--- src/rtl/alu_pkg.sv ---
// Shared definitions for the ALU issue sequencer: op codes, register indices,
// instruction field positions, flag/status bit positions and the FSM state type.
package alu_pkg;

   localparam logic [3:0] OP_NOT  = 4'h0;
   localparam logic [3:0] OP_AND  = 4'h1;
   localparam logic [3:0] OP_ADDC = 4'h2;
   localparam logic [3:0] OP_SUB  = 4'h3;
   localparam logic [3:0] OP_OR   = 4'h4;
   localparam logic [3:0] OP_XOR  = 4'h5;
   localparam logic [3:0] OP_INC  = 4'h6;
   localparam logic [3:0] OP_DEC  = 4'h7;
   localparam logic [3:0] OP_SHL  = 4'h8;
   localparam logic [3:0] OP_SHR  = 4'h9;
   localparam logic [3:0] OP_PASS = 4'hA;
   localparam logic [3:0] OP_ADD  = 4'hB;
   localparam logic [3:0] OP_NOP  = 4'hF;

   localparam logic [1:0] REG_A = 2'd0;
   localparam logic [1:0] REG_B = 2'd1;
   localparam logic [1:0] REG_C = 2'd2;
   localparam logic [1:0] REG_D = 2'd3;

   localparam int unsigned INSTR_W    = 12;
   localparam int unsigned OP_LSB     = 8;
   localparam int unsigned REGSEL_LSB = 4;
   localparam int unsigned DST_LSB    = 2;
   localparam int unsigned WB_BIT     = 1;

   localparam int unsigned FLAG_BORROW = 0;
   localparam int unsigned FLAG_ZERO   = 1;
   localparam int unsigned FLAG_CARRY  = 2;

   localparam int unsigned STAT_BORROW = 0;
   localparam int unsigned STAT_CARRY  = 2;

   typedef enum logic {
      ST_IDLE = 1'b0,
      ST_EXEC = 1'b1
   } state_e;

   // Ops whose result value defines the zero flag.
   function automatic logic op_updates_zero(input logic [3:0] op);
      return op inside {OP_NOT, OP_AND, OP_ADDC, OP_SUB, OP_XOR,
                        OP_INC, OP_DEC, OP_SHL, OP_ADD};
   endfunction

endpackage

--- src/rtl/alu_issue_ctrl_if.sv ---
// Instruction-word handshake into the ALU issue sequencer.
// valid/ready: a word transfers on a rising edge where in_valid && in_ready; the
// master holds in_instr stable until then, and in_ready never depends on in_valid.
interface alu_issue_ctrl_if;
   import alu_pkg::*;

   logic               in_valid;
   logic               in_ready;
   logic [INSTR_W-1:0] in_instr;

   modport master (output in_valid, output in_instr, input in_ready);
   modport slave  (input in_valid, input in_instr, output in_ready);
endinterface

--- src/rtl/alu_regfile4.sv ---
// Four working registers A-D with a direct-load port and a writeback port.
// The sequencer never asserts both ports in the same cycle.
module alu_regfile4 #(
   parameter int WIDTH = 8
) (
   input  logic             clk,
   input  logic             rst_n,
   input  logic             ld_en,
   input  logic [1:0]       ld_addr,
   input  logic [WIDTH-1:0] ld_data,
   input  logic             wb_en,
   input  logic [1:0]       wb_addr,
   input  logic [WIDTH-1:0] wb_data,
   output logic [WIDTH-1:0] reg_a,
   output logic [WIDTH-1:0] reg_b,
   output logic [WIDTH-1:0] reg_c,
   output logic [WIDTH-1:0] reg_d
);
   logic [WIDTH-1:0] regs_q [4];
   logic [WIDTH-1:0] regs_d [4];

   always_comb begin
      regs_d = regs_q;
      if (wb_en) begin
         regs_d[wb_addr] = wb_data;
      end else if (ld_en) begin
         regs_d[ld_addr] = ld_data;
      end
   end

   always_ff @(posedge clk or negedge rst_n) begin
      if (!rst_n) begin
         regs_q <= '{default: '0};
      end else begin
         regs_q <= regs_d;
      end
   end

   assign reg_a = regs_q[0];
   assign reg_b = regs_q[1];
   assign reg_c = regs_q[2];
   assign reg_d = regs_q[3];
endmodule

--- src/rtl/alu_issue_ctrl.sv ---
// Issue sequencer in front of the 8-bit ALU: accepts instruction words, drives the
// ALU select/op codes for SETTLE cycles, then writes back the result and flags.
module alu_issue_ctrl
   import alu_pkg::*;
#(
   parameter int WIDTH  = 8,
   parameter int SETTLE = 1
) (
   input  logic             clk,
   input  logic             rst_n,
   alu_issue_ctrl_if.slave  in_if,
   input  logic             ld_valid,
   input  logic [1:0]       ld_addr,
   input  logic [WIDTH-1:0] ld_data,
   output logic [WIDTH-1:0] reg_a,
   output logic [WIDTH-1:0] reg_b,
   output logic [WIDTH-1:0] reg_c,
   output logic [WIDTH-1:0] reg_d,
   output logic [3:0]       alu_regsel,
   output logic [3:0]       alu_op,
   input  logic [WIDTH-1:0] alu_result,
   input  logic [7:0]       alu_status,
   output logic [2:0]       flags,
   output logic             busy,
   output logic             done,
   output state_e           dbg_state
);
   localparam int CNT_W = (SETTLE > 1) ? $clog2(SETTLE) : 1;

   state_e           state_q, state_d;
   logic [CNT_W-1:0] cnt_q, cnt_d;
   logic [3:0]       op_q, op_d;
   logic [3:0]       regsel_q, regsel_d;
   logic [1:0]       dst_q, dst_d;
   logic             wb_q, wb_d;
   logic [2:0]       flags_q, flags_d;
   logic             done_q, done_d;
   logic             ready_c, busy_c, rf_ld_en, rf_wb_en;
   logic             unused_bits;

   assign unused_bits = ^{alu_status[7:3], alu_status[1], in_if.in_instr[0]};

   always_ff @(posedge clk or negedge rst_n) begin
      if (!rst_n) begin
         state_q  <= ST_IDLE;
         cnt_q    <= '0;
         op_q     <= OP_NOP;
         regsel_q <= '0;
         dst_q    <= REG_A;
         wb_q     <= 1'b0;
         flags_q  <= '0;
         done_q   <= 1'b0;
      end else begin
         state_q  <= state_d;
         cnt_q    <= cnt_d;
         op_q     <= op_d;
         regsel_q <= regsel_d;
         dst_q    <= dst_d;
         wb_q     <= wb_d;
         flags_q  <= flags_d;
         done_q   <= done_d;
      end
   end

   always_comb begin
      state_d  = state_q;
      cnt_d    = cnt_q;
      op_d     = op_q;
      regsel_d = regsel_q;
      dst_d    = dst_q;
      wb_d     = wb_q;
      flags_d  = flags_q;
      done_d   = 1'b0;
      ready_c  = 1'b0;
      busy_c   = 1'b0;
      rf_ld_en = 1'b0;
      rf_wb_en = 1'b0;
      case (state_q)
         ST_IDLE: begin
            // A direct load wins the cycle; the instruction waits one more cycle.
            ready_c = !ld_valid;
            if (ld_valid) begin
               rf_ld_en = 1'b1;
            end else if (in_if.in_valid) begin
               op_d     = in_if.in_instr[OP_LSB +: 4];
               regsel_d = in_if.in_instr[REGSEL_LSB +: 4];
               dst_d    = in_if.in_instr[DST_LSB +: 2];
               wb_d     = in_if.in_instr[WB_BIT];
               cnt_d    = CNT_W'(SETTLE - 1);
               state_d  = ST_EXEC;
            end
         end
         ST_EXEC: begin
            busy_c = 1'b1;
            if (cnt_q == '0) begin
               rf_wb_en = wb_q && (op_q <= OP_ADD);
               if (op_updates_zero(op_q)) flags_d[FLAG_ZERO] = (alu_result == '0);
               if (op_q == OP_ADDC || op_q == OP_ADD) flags_d[FLAG_CARRY] = alu_status[STAT_CARRY];
               if (op_q == OP_SUB) flags_d[FLAG_BORROW] = alu_status[STAT_BORROW];
               done_d  = 1'b1;
               op_d    = OP_NOP;
               state_d = ST_IDLE;
            end else begin
               cnt_d = cnt_q - 1'b1;
            end
         end
         default: state_d = ST_IDLE;
      endcase
   end

   alu_regfile4 #(.WIDTH(WIDTH)) u_regfile (
      .clk     (clk),
      .rst_n   (rst_n),
      .ld_en   (rf_ld_en),
      .ld_addr (ld_addr),
      .ld_data (ld_data),
      .wb_en   (rf_wb_en),
      .wb_addr (dst_q),
      .wb_data (alu_result),
      .reg_a   (reg_a),
      .reg_b   (reg_b),
      .reg_c   (reg_c),
      .reg_d   (reg_d)
   );

   assign in_if.in_ready = ready_c;
   assign busy           = busy_c;
   assign done           = done_q;
   assign alu_op         = op_q;
   assign alu_regsel     = regsel_q;
   assign flags          = flags_q;
   assign dbg_state      = state_q;
endmodule
--- src/flat_wrapper.sv ---
// flat-port wrapper written by rule: the top's interface ports become plain ports
module alu_issue_ctrl_flat import alu_pkg::*;
#(
   parameter int WIDTH  = 8,
   parameter int SETTLE = 1
)
  (clk, rst_n, ld_valid, ld_addr, ld_data, reg_a, reg_b, reg_c, reg_d, alu_regsel, alu_op, alu_result, alu_status, flags, busy, done, dbg_state, in_if_in_valid, in_if_in_instr, in_if_in_ready);
  alu_issue_ctrl_if in_if_i ();
  input  logic clk;
  input  logic rst_n;
  input  logic ld_valid;
  input  logic [1:0] ld_addr;
  input  logic [WIDTH-1:0] ld_data;
  output logic [WIDTH-1:0] reg_a;
  output logic [WIDTH-1:0] reg_b;
  output logic [WIDTH-1:0] reg_c;
  output logic [WIDTH-1:0] reg_d;
  output logic [3:0] alu_regsel;
  output logic [3:0] alu_op;
  input  logic [WIDTH-1:0] alu_result;
  input  logic [7:0] alu_status;
  output logic [2:0] flags;
  output logic busy;
  output logic done;
  output state_e dbg_state;
  input wire logic [$bits(in_if_i.in_valid)-1:0] in_if_in_valid;
  input wire logic [$bits(in_if_i.in_instr)-1:0] in_if_in_instr;
  output wire logic [$bits(in_if_i.in_ready)-1:0] in_if_in_ready;
  assign in_if_i.in_valid = in_if_in_valid;
  assign in_if_i.in_instr = in_if_in_instr;
  assign in_if_in_ready = in_if_i.in_ready;
  alu_issue_ctrl #(.WIDTH(WIDTH), .SETTLE(SETTLE)) u_core (.clk(clk), .rst_n(rst_n), .in_if(in_if_i), .ld_valid(ld_valid), .ld_addr(ld_addr), .ld_data(ld_data), .reg_a(reg_a), .reg_b(reg_b), .reg_c(reg_c), .reg_d(reg_d), .alu_regsel(alu_regsel), .alu_op(alu_op), .alu_result(alu_result), .alu_status(alu_status), .flags(flags), .busy(busy), .done(done), .dbg_state(dbg_state));
endmodule
--- config.mk ---
export PLATFORM = ihp-sg13g2
export DESIGN_NAME = alu_issue_ctrl_flat
export DESIGN_NICKNAME = d
export VERILOG_FILES = /design/src/rtl/alu_pkg.sv /design/src/rtl/alu_issue_ctrl_if.sv /design/src/rtl/alu_regfile4.sv /design/src/rtl/alu_issue_ctrl.sv /design/src/flat_wrapper.sv
export SDC_FILE = /design/constraint.sdc
export NUM_CORES = 1
export LEC_CHECK = 0
export BUFFER_PORTS_ARGS = -buffer_cell sg13g2_buf_2
export CORE_MARGIN = 35
export CORE_UTILIZATION = 44
export DETAILED_ROUTE_END_ITERATION = 12
export GPL_TIMING_DRIVEN = 1
export PLACE_DENSITY = 0.72
export SETUP_SLACK_MARGIN = 0.15
export SLEW_MARGIN = 20
export SYNTH_ARGS = -nofsm -noshare
export SYNTH_HDL_FRONTEND = slang
export SYNTH_HIERARCHICAL = 1
export SYNTH_SLANG_ARGS = --single-unit
--- constraint.sdc ---
create_clock -name clk -period 1.8 [get_ports clk]
set_input_delay 0.18 -clock clk [delete_from_list [all_inputs] [get_ports clk]]
set_output_delay 0.18 -clock clk [all_outputs]
set_load 0.01 [all_outputs]
==> flow_summary.yaml, run 1 <==
sta:
  tightest_slew_ns: 0.2632
  grt_setup_unrepaired: "no"
  setup_viol: 0
  drv_fanout: 0
  maxSlewHeadroom: 0.8950
  fin_crit_ns: 1.392
  finalCritPeriodShare: 0.7733
  hold_violations: 0
  fmax_mhz: 718.4
  finalSetupTns_ns: 0
  slew_violations: 0
  fin_skew_ns: 0.006098
power_and_ir_drop:
  ir_drop_uv: 3555
  p_leak_nw: 289.2
  p_per_area_mw_per_mm2: 497.3
clocking:
  clk_latency_ns: 0.23
  cts_root_buf: "buf_4"
  cts_setup_buffers: 0
  htreeDepth: 3
  clockBufferDepth: 2
  cts_tree: "done"
  cts_hold_buf: 0
  cts_inserted_buffers: 9
  cts.reportedPaths.clkPinSlew_ns: 0.05
  cts_resized: 0
  cts_sinks: 48
synthesis:
  synth.distinct_cells: 22
  syn_area_mm2: 0.004264
  yosysSeqAreaShare: 0.5517
  synth_cells: 233
  yosys_warnings: 5
  syn_nets: 275
  avgSynthCellArea_um2: 18.30
  synth_seq_cells: 48
drt:
  first_pass_iters: 4
  vias: 2049
  drc: 0
  ant_nets: 0
  wl_per_cell_um: 31.99
  via_per_inst: 6.116
  first_iter_violations: 154
  routed_wl_um: 10720
cells_and_area:
  finalNonFillerCells: 335
  layout-drive-gt1-share: 0.3015
  area_growth_pct: 18.55
  utilization: 0.5436
  regArea_mm2: 0.002351
  mostFrequentLayoutCells: "82 x buf_2, 48 x dfrbpq_1, 38 x nand2_1"
  layout.nets: 379
  mostFrequentLayoutCell: "buf_2"
  fill_cells: 542
  antenna_cells: 0
  multi_input_area_mm2: 0.001620
die:
  coreArea_mm2: 0.009299
  dieHeight_um: 168.4
  rows: 25
  initial_core_util: 0.4585
  io-pin-count: 89
  die_area_mm2: 0.02837
  tapCellCount: 0
  die_x_um: 168.4
global_routing:
  grt_use_total: 0.05125
  antenna_found_initial: 0
  grt_pass1_vias: 2072
  grt_pass1_wl_um: 15290
  grt-ovfl-total: 0
  grt_max_degree: 9
place:
  place_hpwl_um: 8808
  dp_cells: 326
  place.gp.congestion: 0.5231
  port_buffers: 81
run:
  maxCapViolations: 0
setup_path:
  worstPathRequired_ns: 1.90
  endpoint_kind: "register"
  cp_data_arrival_time_ns: 1.49
  worst_setup_path_start_kind: "register"
  crit_fanout: 8
  worst-setup-path-type: "reg -> reg"
hold_path:
  hp-class: "in -> reg"
outcome:
  status: "finished, final reports clean"
[cells in the mapped netlist (all sizes together)]
master,count,share of area
nand2b,2,0.0043
xor2,1,0.0034
nor2b,15,0.037
a21oi,2,0.0043
nor2,9,0.018
inv,5,0.0064
o21ai,37,0.079
nor4,2,0.0051
buf,14,0.062
a22oi,36,0.092
mux2,10,0.043
and2,11,0.023
dfrbpq,48,0.55
nand3,2,0.0043
nand2,39,0.067
[report_power, final]
group          switching (mW)  internal, mW  total (mW)
Clock                   0.217         0.184       0.401
Combinational           0.223         0.185       0.408
Sequential             0.0605          1.64        1.70
Total                   0.500          2.01        2.51
[area by class of cell]
| type | instances | area share |
|---|---|---|
| Sequential cell | 48 | 0.4652 |
| Multi-Input combinational cell | 166 | 0.3205 |
| Timing Repair Buffer | 107 | 0.1831 |
| Clock buffer | 9 | 0.02584 |
| Inverter | 5 | 0.005384 |
[worst max-delay path, stage by stage (launching register included)]
cell and delay, ns:
dfrbpq_1 0.23, inv_1 0.09, a21oi_1 0.24, buf_1 0.21, a22oi_1 0.19, buf_1 0.17, o21ai_1 0.12
[routing by layer]
metal   vias to the layer above  global-route usage  routed length [µm]  part of all wire
Metal2                      938              0.1329                5904              0.55
Metal1                     1064                   -                   -                 -
Metal4                        0                   0                 301             0.028
Metal5                        -                   0                   0                 0
Metal3                       47             0.07786                4511              0.42
[worst paths after layout]
kind | startpoint | endpoint | slack [ns] | cells past startpoint
min | alu_status[0] | u_core/flags[0] | 0.13 | 2
max reg2reg | u_core/alu_op[3] | u_core/u_regfile/reg_a[2] | 0.41 | 6
max | u_core/alu_op[3] | u_core/u_regfile/reg_a[2] | 0.41 | 6
min in group asynchronous | rst_n | u_core/flags[0] | 0.20 | 1
min reg2reg | u_core/dbg_state | u_core/done | 0.28 | 0
max in group asynchronous | rst_n | u_core/dst_q[0] | 1.08 | 3
[through the flow]
| stage | power, mW | setup slack (ns) | hold slack, ns | area, µm² |
|---|---|---|---|---|
| floorplan | 1.932 | 0.6652 | 0.2528 | 4264 |
| global placement | 2.129 | 0.5067 | 0.2629 | 4924 |
| detailed placement | 2.141 | 0.4685 | 0.2726 | 4924 |
| CTS | 2.542 | 0.4455 | 0.1203 | 5055 |
| global route | 2.635 | 0.2742 | 0.1056 | 5055 |
| finish | 2.514 | 0.4080 | 0.1316 | 5055 |
[kinds of logic after synthesis]
family | Yosys count | synth area share
flops | 48 | 0.5517
compound gates | 75 | 0.1746
xor+xnor | 1 | 0.003405
buf+inv | 19 | 0.06853
mux | 10 | 0.04257
simple gates | 80 | 0.1592
[flip-flops by register name, indices dropped and copies added (netlist names)]
register	flops
u_core/alu_op	4
u_core/alu_regsel	4
u_core/dbg_state	1
u_core/done	1
u_core/dst_q	2
u_core/flags	3
u_core/u_regfile/reg_a	8
u_core/u_regfile/reg_b	8
u_core/u_regfile/reg_c	8
u_core/u_regfile/reg_d	8
u_core/wb_q	1
(Power assumes the default switching activity.)
==> inputs of run 2 (changes only) <==
--- a/config.mk
+++ b/config.mk
@@ -5,12 +5,13 @@
 export SDC_FILE = /design/constraint.sdc
 export NUM_CORES = 1
 export LEC_CHECK = 0
+export ABC_AREA = 1
 export BUFFER_PORTS_ARGS = -buffer_cell sg13g2_buf_2
 export CORE_MARGIN = 35
 export CORE_UTILIZATION = 44
 export DETAILED_ROUTE_END_ITERATION = 12
 export GPL_TIMING_DRIVEN = 1
-export PLACE_DENSITY = 0.72
+export PLACE_DENSITY = 0.73
 export SETUP_SLACK_MARGIN = 0.15
 export SLEW_MARGIN = 20
 export SYNTH_ARGS = -nofsm -noshare
==> constraint.sdc (replaced) <==
create_clock -name clk -period 1.2 [get_ports clk]
set_input_delay 0.12 -clock clk [delete_from_list [all_inputs] [get_ports clk]]
set_output_delay 0.12 -clock clk [all_outputs]
set_load 0.01 [all_outputs]
==> run 2 against run 1 <==
Compared with the run above:
- synthesized cell count up 54%
- non-clock buffer count grew 13
- worst hold slack lost 0.10 ns
- critical path type unchanged
- largest cell class unchanged
==> flow_summary.yaml, run 2 <==
synthesis:
  ys_top_cells_by_count: "186 x nand2_1, 48 x dfrbpq_1, 35 x nand3_1"
  synth-xor-area-share: 0.003004
  synth-simple-area-share: 0.4149
  syn_area_mm2: 0.004832
  synth_most_common_cell: "nand2_1"
  ys_top_cells_by_area: "dfrbpq_1 49%, nand2_1 28%, nand3_1 6.6%"
  yosys_warnings: 5
  synth.distinct_cells: 19
  netlist.area_leader.share: 0.4867
  synth_ff_type: "dfrbpq_1"
  synth_seq_cells: 48
  synth_comb_area_leader: "simple AND/OR/NAND/NOR gates"
  yosysSeqAreaShare: 0.4867
  muxShareOfSynthArea: 0.02704
  synth_cells: 359
  synth_largest_area_cell: "dfrbpq_1"
  avgSynthCellArea_um2: 13.46
  syn_nets: 401
  synth_compound_area_frac: 0.01690
power_and_ir_drop:
  p_total_mw: 3.872
  switching_share: 0.2049
  p_clk_frac: 0.181
  p_switching_uw: 793.2
  combPwrFrac: 0.166
  ir_drop_uv: 7603
  p_seq_frac: 0.653
  p_per_area_mw_per_mm2: 621.4
  power.internal_mw: 3.078
  p_leak_nw: 283.9
drt:
  vias: 2600
  routed-wl-metal3_um: 5779
  ant_nets: 0
  routed_wl_um: 12220
  via_per_inst: 5.306
  wl_metal4_um: 445
  wl_per_cell_um: 24.95
  first_pass_iters: 4
  wl_metal2_um: 5997
  first_iter_violations: 177
  highest-signal-layer: "Metal5"
  drc: 0
sta:
  tightest_slew_ns: 0.2405
  grt_setup_unrepaired: "yes"
  finalCritPeriodShare: 0.8294
  setup_ws_ns: 0.2047
  hold_violations: 0
  whs_ns: 0.03009
  fin_skew_ns: 0.008252
  drv_fanout: 0
  fin_crit_ns: 0.9953
  maxSlewHeadroom: 0.9041
  setup_viol: 0
  finalSetupTns_ns: 0
  fmax_mhz: 1005
  slew_violations: 0
setup_path:
  cp_data_arrival_time_ns: 1.12
  endpoint_kind: "register"
  slowest_stage: "dfrbpq_1"
  cp_cell_sequence: "inv_1 -> a21oi_2 -> buf_8 -> nor2_2 -> nand2_2 -> nand2_2 -> buf_8 -> nand2_1 -> nand2_1"
  crit_fanout: 8
  slowest_delay_ns: 0.18
  worst_setup_path_start_kind: "register"
  worst-setup-path-type: "reg -> reg"
  worstPathRequired_ns: 1.32
hold_path:
  hp-class: "in -> reg"
die:
  rows: 26
  initial_core_util: 0.4698
  dieHeight_um: 174.8
  tapCellCount: 0
  io-pin-count: 89
  coreArea_mm2: 0.01028
  die_area_mm2: 0.03055
  die_x_um: 174.8
global_routing:
  grt-ovfl-total: 0
  grt_use_total: 0.05298
  grt_pass1_vias: 2670
  grt_pass1_wl_um: 18040
  grt_max_degree: 9
  antenna_found_initial: 0
cells_and_area:
  mostFrequentLayoutCell: "nand2_1"
  layout.nets: 527
  mostFrequentLayoutCells: "172 x nand2_1, 90 x buf_2, 45 x dfrbpq_1"
  antenna_cells: 0
  utilization: 0.6059
  layout-drive-gt1-share: 0.3469
  area_growth_pct: 28.95
clocking:
  clk_latency_ns: 0.23
  cts.reportedPaths.clkPinSlew_ns: 0.05
  cts_root_buf: "buf_4"
  htreeDepth: 3
  clockBufferDepth: 2
  cts_inserted_buffers: 9
  cts_tree: "done"
  cts_sinks: 48
place:
  port_buffers: 81
  place_ws_ns: -0.009668
  place.gp.congestion: 0.5621
  place_hpwl_um: 9966
run:
  maxCapViolations: 0
outcome:
  status: "finished, final reports clean"
==> run 2: cell count changes in the layout (fill, tap and decap cells not counted), moves of 9 or more <==
cell / delta
nand2_2: +25
o21ai_1: -30
and2_1: -11
inv_1: +14
nor2_2: +13
a22oi_1: -36
nand3_1: +33
inv_2: +11
nand2_1: +134
nor2b_1: -9
==> run 2: area by class of cell <==
| cell class | instances | area (µm²) |
|---|---|---|
| clock buffers | 16 | 181.4 |
| fillers | 580 | 4053 |
| inverters | 32 | 205.0 |
| multi-input cells | 274 | 2317 |
| flip-flops and latches | 48 | 2357 |
| repair buffers | 120 | 1170 |
==> run 2: kinds of logic (layout without fill, tap and decap cells) <==
kind of cell | Yosys count | count (layout)
compound gates | 9 | 9
simple gates | 257 | 257
mux | 7 | 7
buf+inv | 37 | 168
xor+xnor | 1 | 1
flops | 48 | 48
==> run 2: worst paths after layout <==
path | start | slack (ns) | to | cells after the start
setup / recovery | u_core/alu_op[3] | 0.20 | u_core/u_regfile/reg_d[0] | 9
hold / removal | in_if_in_instr[8] | 0.03 | u_core/alu_op[0] | 2
setup reg to reg | u_core/alu_op[3] | 0.20 | u_core/u_regfile/reg_d[0] | 9
hold reg to reg | u_core/flags[0] | 0.29 | u_core/flags[0] | 2
max in group asynchronous | rst_n | 0.70 | u_core/u_regfile/reg_a[4] | 3
min in group asynchronous | rst_n | 0.12 | u_core/u_regfile/reg_c[0] | 1
==> run 2: stage by stage <==
| stage | instances | area, µm² |
|---|---|---|
| after global routing | 490 | 6231 |
| after floorplan | 359 | 4834 |
| after detailed placement | 467 | 5775 |
| final | 490 | 6231 |
| after global placement | 467 | 5775 |
| after CTS | 485 | 6026 |
==> run 2: routing by layer <==
layer   up-vias  GRT usage
Metal1     1410          -
Metal2     1128     0.1245
Metal3       60    0.08958
Metal4        2   0.001274
Metal5        -          0
==> run 2: power groups by stage <==
stage / Clock, mW / Combinational (mW) / Sequential [mW]
finish: 0.700 / 0.644 / 2.53
global route: 0.781 / 0.727 / 2.54
CTS: 0.719 / 0.639 / 2.53
detailed placement: 0 / 0.631 / 2.55
global placement: 0 / 0.613 / 2.55
floorplan: 0 / 0.259 / 2.58
==> run 2: worst max-delay path, delay by kind of cell, from the launching register on <==
kind	cells	cell delay, ns
AOI/OAI and AO/OA	1	0.07
buffers and inverters	3	0.23
DFF	1	0.18
and+or+nand+nor	5	0.40
==> run 2: timing repair <==
item | CTS | global route
pin swaps | 2 | 7
hold endpoints to repair | 0 | 2
hold buffers | 0 | 2
endpoints found under the setup margin | 32 | 32
setup buffers | 2 | 3
resized for setup | 5 | 44
